===== src/rtl/rdc_clk_dis_seq.sv =====
// Reset-domain-crossing sequencer: quiesce bus, gate clocks, pulse core warm reset, ungate, release.
// Optional macro RDC_SEQ_QUIESCE_TIMEOUT_EN bounds the quiesce wait to QUIESCE_MAX cycles.
module rdc_clk_dis_seq #(
    parameter int unsigned DIS_CYCLES  = 4,
    parameter int unsigned RST_CYCLES  = 8,
    parameter int unsigned REL_CYCLES  = 2,
    parameter int unsigned QUIESCE_MAX = 256,
    parameter int unsigned CNT_W       = 9
) (
    input  logic clk,
    input  logic cptra_rst_b,
    input  logic rst_req,
    input  logic bus_idle,
    output logic rdc_clk_dis,
    output logic core_rst_b,
    output logic seq_busy,
    output logic seq_done,
    output logic quiesce_timeout
);

    typedef enum logic [2:0] {
        IDLE, QUIESCE, CLK_DIS, RST_ASSERT, CLK_EN, DONE
    } state_e;

    localparam logic [CNT_W-1:0] DIS_LD = CNT_W'(DIS_CYCLES - 1);
    localparam logic [CNT_W-1:0] RST_LD = CNT_W'(RST_CYCLES - 1);
    localparam logic [CNT_W-1:0] REL_LD = CNT_W'(REL_CYCLES - 1);

    state_e           state_q, state_d;
    logic [CNT_W-1:0] cnt_q, cnt_d;
    logic             pend_q, pend_d;
    logic             rdc_q, rdc_d;
    logic             core_q, core_d;
    logic             busy_q, busy_d;
    logic             done_q, done_d;
    logic             tmo_hit;

`ifdef RDC_SEQ_QUIESCE_TIMEOUT_EN
    localparam logic [CNT_W-1:0] QMAX_LD = CNT_W'(QUIESCE_MAX - 1);

    logic [CNT_W-1:0] tmo_cnt_q, tmo_cnt_d;
    logic             tmo_flag_q, tmo_flag_d;

    // Counter sits at zero outside QUIESCE, so every entry starts a fresh window.
    assign tmo_hit    = (state_q == QUIESCE) && !bus_idle && (tmo_cnt_q == QMAX_LD);
    assign tmo_cnt_d  = (state_q == QUIESCE) ? tmo_cnt_q + 1'b1 : '0;
    assign tmo_flag_d = tmo_flag_q | tmo_hit;

    always_ff @(posedge clk or negedge cptra_rst_b) begin
        if (!cptra_rst_b) begin
            tmo_cnt_q  <= '0;
            tmo_flag_q <= 1'b0;
        end else begin
            tmo_cnt_q  <= tmo_cnt_d;
            tmo_flag_q <= tmo_flag_d;
        end
    end

    assign quiesce_timeout = tmo_flag_q;
`else
    assign tmo_hit         = 1'b0;
    assign quiesce_timeout = 1'b0;
`endif

    always_comb begin
        state_d = state_q;
        cnt_d   = (cnt_q != '0) ? cnt_q - 1'b1 : cnt_q;
        pend_d  = pend_q | (rst_req && (state_q != IDLE));
        rdc_d   = rdc_q;
        core_d  = core_q;
        done_d  = 1'b0;
        case (state_q)
            IDLE: begin
                core_d = 1'b1;
                if (rst_req || pend_q) begin
                    state_d = QUIESCE;
                    pend_d  = 1'b0;
                end
            end
            QUIESCE: begin
                if (bus_idle || tmo_hit) begin
                    state_d = CLK_DIS;
                    rdc_d   = 1'b1;
                    cnt_d   = DIS_LD;
                end
            end
            CLK_DIS: begin
                if (cnt_q == '0) begin
                    state_d = RST_ASSERT;
                    core_d  = 1'b0;
                    cnt_d   = RST_LD;
                end
            end
            RST_ASSERT: begin
                if (cnt_q == '0) begin
                    state_d = CLK_EN;
                    rdc_d   = 1'b0;
                    cnt_d   = REL_LD;
                end
            end
            CLK_EN: begin
                if (cnt_q == '0) begin
                    state_d = DONE;
                    core_d  = 1'b1;
                    done_d  = 1'b1;
                end
            end
            DONE:    state_d = IDLE;
            default: state_d = IDLE;
        endcase
        busy_d = (state_d != IDLE);
    end

    always_ff @(posedge clk or negedge cptra_rst_b) begin
        if (!cptra_rst_b) begin
            state_q <= IDLE;
            cnt_q   <= '0;
            pend_q  <= 1'b0;
            rdc_q   <= 1'b0;
            core_q  <= 1'b0;
            busy_q  <= 1'b0;
            done_q  <= 1'b0;
        end else begin
            state_q <= state_d;
            cnt_q   <= cnt_d;
            pend_q  <= pend_d;
            rdc_q   <= rdc_d;
            core_q  <= core_d;
            busy_q  <= busy_d;
            done_q  <= done_d;
        end
    end

    assign rdc_clk_dis = rdc_q;
    assign core_rst_b  = core_q;
    assign seq_busy    = busy_q;
    assign seq_done    = done_q;

endmodule


===== config.mk =====
export PLATFORM = asap7
export DESIGN_NAME = rdc_clk_dis_seq
export DESIGN_NICKNAME = d
export VERILOG_FILES = /design/src/rtl/rdc_clk_dis_seq.sv
export SDC_FILE = /design/constraint.sdc
export NUM_CORES = 1
export LEC_CHECK = 0
export BUFFER_PORTS_ARGS = -buffer_cell BUFx4_ASAP7_75t_R
export CAP_MARGIN = 20
export CORE_MARGIN = 1
export CORE_UTILIZATION = 53
export CORNER = WC
export DETAILED_ROUTE_END_ITERATION = 10
export GPL_ROUTABILITY_DRIVEN = 0
export GPL_TIMING_DRIVEN = 0
export PLACE_DENSITY = 0.74
export SLEW_MARGIN = 30
export SYNTH_ARGS = -nofsm -noshare
export SYNTH_HDL_FRONTEND = slang
export SYNTH_SLANG_ARGS = --single-unit
export TNS_END_PERCENT = 100

===== constraint.sdc =====
# times in ps, capacitances in fF
create_clock -name clk -period 750 [get_ports clk]
set_input_delay 150 -clock clk [delete_from_list [all_inputs] [get_ports clk]]
set_output_delay 150 -clock clk [all_outputs]
set_load 2 [all_outputs]

# Word-level counts from Yosys, hierarchy flattened
# Index checks and enable logic that the tools add are counted.
totals:
  register_bits: 17
  input_bits: 4
op_classes:
  n_addsub: 1
  eq_ne: 8
  muxes: 20
  n_bitwise: 1
  n_reduce_logical: 11
op_table:
  columns: ["cell", "count"]
  rows:
  - ["2-to-1 mux 9 bit", 4]
  - ["one-hot mux 9 bit (3 select lines)", 1]
  - ["2-to-1 mux 3 bit", 5]
  - ["one-hot mux 3 bit (5 select lines)", 1]
  - ["zero test 9 bit", 1]
  - ["nonzero test 3 bit", 3]
  - ["nonzero test 9 bit", 1]
  - ["subtractor 9 x 1 -> 9 bit, second input constant", 1]
  - ["inequality test 2 bit, second input constant", 4]
  - ["2-to-1 mux 1 bit", 7]
  - ["equality test 3 x 2 -> 1 bit, second input constant", 2]
  - ["AND reduction 3 bit", 2]
  - ["equality test 3 x 1 -> 1 bit, second input constant", 1]
  - ["equality test 3 bit, second input constant", 1]
  - ["zero test 3 bit", 1]
  - ["one-hot mux 1 bit (3 select lines)", 1]
  - ["one-hot mux 1 bit (2 select lines)", 1]
  - ["nonzero test 2 bit", 1]
  - ["logical AND 1 bit", 1]
  - ["logical OR 1 bit", 1]
  - ["bitwise OR 1 bit", 1]

# Longest topological paths before layout
logic_depth:
  depth_word: 5
  ltp_mapped: 5

# Worst setup path before layout
# OpenSTA, ideal clock, no wires.
synth_timing:
  kind: "flip-flop to flip-flop"
  startpoint: "register cnt_q[0]"
  endpoint: "register cnt_q[1]"
  setup_time_ps: 33.3
  arrival_ps: 334.7
  required_ps: 716.7
  path_slack_ps: 382.0
  stages_incl_launch_ff: 5
  n_path_buf: 0
  synth_period_minus_slack_ps: 368.0
  path_cell_list: "DFFASRHQNx1 > AND5x2 > AND3x4 > AND5x1 > OR4x2"
synth_between:
  elab_chain_cells: 4
synth_rtl:
  columns: ["item", "line_no", "rtl"]
  rows:
  - ["start, declared", "30", "logic [CNT_W-1:0] cnt_q, cnt_d;"]
  - ["start signal, assigned", "125", "cnt_q <= cnt_d;"]
  - ["subtractor 9 x 1 -> 9 bit or nonzero test 9 bit (tied branches)", "67", "cnt_d = (cnt_q != '0) ? cnt_q - 1'b1 : cnt_q;"]
  - ["2-to-1 mux 9 bit", "67", null]
  - ["2-to-1 mux 9 bit (on tied branches)", "95, 81, 88", null]
  - ["one-hot mux 9 bit (3 select lines) *", "72", "case (state_q)"]
  - ["named net cnt_d[1]", "30", null]
# Mark *: on every way through the listed nets, which the timed path passes. The rest lies on a longest branch.
# A chain may end at the register's enable or synchronous reset.

# Worst setup path in the final report
# Ends and elaborated chain as after synthesis.

==> metrics.md <==
| Metric | Value |
|---|---|
| Synth cell count leaders | `DFFASRHQNx1, INVx1, NOR2x1` |
| Number of synthesized register bits | `17` |
| Top achievable clock speed | `approximately 2500 MHz` |
| Starting Density | `0.562` |
| Ports | `9` |
| Worst-skew pair later-pin latency | `66 ps` |
| TritonCTS clock tree | `built` |
| CP Capture Type | `register` |
| Final hold vios | `0` |
| Net load switching power | `0.0000382 W` |
| Synth Instances | `95` |
| Post-synth top area cell | `DFFASRHQNx1` |
| Final hold slack | `a little over 80 ps` |
| Port Buffers | `7` |
| Global route hottest layer | `M2` |
| Run status | `finished, final reports clean` |
| Int Power | `about 0.000060 W` |
| Inst Count DP | `154` |
| Fin Setup TNS | `0 ps` |
| Seq pwr share | `0.410` |
| Worst path arrival time | `roughly 440 ps` |
| GR Layer Usage M4 | `0.0167` |
| Critical path type | `reg2reg` |
| Final wirelength | `about 220 um` |
| FP Rows | `18` |
| Least-Margin Pin Slew | `roughly 96 ps` |
| Max FO, Critical Path | `6` |
| RSZ-0062 raised after global routing | `no` |
| Sw Ratio | `0.387` |
| Total GRT Usage | `0.0619` |
| Drc violations | `0` |
| Post-route clock period utilization | `0.537` |
| Routed vias/inst | `roughly 6` |
| Post-synth top flop | `DFFASRHQNx1` |
| Wire length per cell | `around 1.4 um` |
| Clock skew | `between 5 and 6 ps` |
| Clock-pin slew on the worst setup and hold paths | `between 40 and 50 ps` |
| Top post-synthesis cells by area | `DFFASRHQNx1, AOI211x1, NOR2x1, AO21x1, AOI21x1` |
| Gate power share | `0.446` |
| Post-DP HPWL | `~170 um` |
| Post-synth top area share | `0.465` |
| Count leader, synth | `DFFASRHQNx1` |
| Setup crit start kind | `register` |
| Fraction of registers with async set/reset | `1.00` |
| Die width | `between 7 and 8 um` |
| Core ar. | `approximately 25 um2` |
| Setup Viol. Count Final | `0` |
| Netlist Area Pre-Place | `between 10 and 15 um2` |
| Average size of a mapped cell | `~0.15 um2` |
| Fraction of layout cells with a size suffix above 1 | `0.230` |
| Gr ovfl total | `0` |
| Sink Count | `17` |
| Vias in the first global route | `between 800 and 900` |
| Max-slew violation count | `0` |
| Max_cap viols | `0` |
| Post-DRT Antenna Nets | `0` |
| Num CTS Buffers | `3` |
| Number of distinct library cells after synthesis | `26` |
| Post-cts repair resize count | `0` |
| Clock Path Buffers | `2` |
| Post-route cell area | `about 17 um2` |
| Total iterations of the first detailed-routing run | `4` |
| Die area | `~50 um2` |
| Worst relative slew slack | `0.699` |
| Global-route M2 utilization | `0.130` |
| Total Nets Final | `about 130` |
| Die Y | `just over 7 um` |
| Global-route wire length before repair | `398 um` |
| Clock network power share | `0.143` |
| # diodes | `0` |
| Non-Filler Instances | `158` |
| Postcts setup bufs | `0` |
| Tmin final | `roughly 400 ps` |
| Area grow syn2layout | `20.8%` |
| Ys Warns | `1` |
| Placed instance area | `16.3 um2` |
| Root buffer cell | `BUFx2` |
| Req. time, crit path | `a little under 800 ps` |
| Sequential fraction of the synthesis area | `0.465` |
| Pin count of the biggest net entering global routing | `18` |
| Routed via count | `approximately 950` |
| H-tree depth | `1` |
| M3 Use GR | `0.127` |
| Hold_buf cts | `0` |
| Hold Crit Class | `in2async` |
| Pwr/cell area | `about 5900 nW/um2` |
| Peak VDD IR | `about 2.5 mV` |
| Leakage power | `~150 nW` |
| Starting DRT DRC Count | `11` |
layer usage:
metal  vias up  wire length, um  share of wire
M1         365                -              -
M2         530               84           0.38
M3          46              113           0.51
M4          10               17          0.076
M5           0                8          0.036
M6           0                0              0
M7           -                0              0
worst paths after layout:
check | start | end | slack (ps) | cells after the start
min in group clk | core_rst_b$_DFFE_PN0P_ | core_rst_b$_DFFE_PN0P_ | 96 | 1
min | cptra_rst_b | cnt_q[7]$_DFF_PN0_ | 83 | 1
max in group asynchronous | cptra_rst_b | cnt_q[1]$_DFF_PN0_ | 640 | 1
max reg2reg | cnt_q[0]$_DFF_PN0_ | cnt_q[1]$_DFF_PN0_ | 347 | 4
min reg2reg | core_rst_b$_DFFE_PN0P_ | core_rst_b$_DFFE_PN0P_ | 96 | 1
max | cnt_q[0]$_DFF_PN0_ | cnt_q[1]$_DFF_PN0_ | 347 | 4
power groups by stage:
stage	combinational, W	sequential (W)	clock, W
finish	0.0000440	0.0000405	0.0000141
global route	0.0000462	0.0000413	0.0000150
CTS	0.0000439	0.0000404	0.0000144
detailed placement	0.0000435	0.0000410	0
global placement	0.0000429	0.0000406	0
floorplan	0.0000377	0.0000396	0
area by class of cell:
| class | count | area (um2) |
|---|---|---|
| fill | 138 | 7.92 |
| multi-input combinational | 59 | 6.46 |
| sequential | 17 | 6.44 |
| tap | 36 | 1.05 |
| tie | 18 | 0.787 |
| timing repair buffer | 7 | 0.714 |
| inverter | 13 | 0.569 |
| clock buffer | 4 | 0.423 |
| buffer | 4 | 0.306 |
state kept, by name, indices dropped and copies added, names as in the netlist:
name         cells
cnt_q            9
state_q          3
core_rst_b       1
pend_q           1
rdc_clk_dis      1
seq_busy         1
seq_done         1
per-stage QoR:
stage	util	power, W	setup slack, ps
6_report	0.679	0.0000986	347
5_1_grt	0.679	0.000102	339
4_1_cts	0.679	0.0000987	350
3_5_place_dp	0.662	0.0000846	360
3_3_place_gp	0.662	0.0000835	361
2_1_floorplan	-	0.0000773	382
logic make-up (layout without fill, tap and decap cells):
| family | count (synthesis) | in the layout | synth area share |
|---|---|---|---|
| other | 2 | 18 | 0.00631 |
| AOI/OAI and AO/OA | 22 | 22 | 0.189 |
| and+or+nand+nor | 37 | 37 | 0.277 |
| buffers and inverters | 17 | 28 | 0.0631 |
| DFF | 17 | 17 | 0.465 |
worst max-delay path, cell delays in order, from the launching register on:
cell and delay, ps:
DFFASRHQNx1 129, AND5x2 87, AND3x4 52, AND5x1 72, OR4x2 34
layout by cell type (no fill, tap or decap):
cell	synthesis	final
DFFASRHQNx1	17	17
TIEHIx1	1	17
INVx1	13	13
NOR2x1	8	8
AO21x1	7	7
BUFx4	0	7
BUFx2	3	6
NAND2x1	6	6
AND3x1	6	6
AOI21x1	5	5
AND2x2	4	4
AOI211x1	4	4
AND5x1	3	3
AND4x1	2	2
AND4x2	2	2
AO221x1	2	2
OA21x2	2	2
BUFx3	1	1
AND5x2	1	1
OR2x2	1	1
NAND3x1	1	1
OA211x2	1	1
OR3x1	1	1
AND3x4	1	1
OR4x2	1	1
AO32x1	1	1
TIELOx1	1	1
BUFx10	0	1
Power figures use the tool's default switching activity.
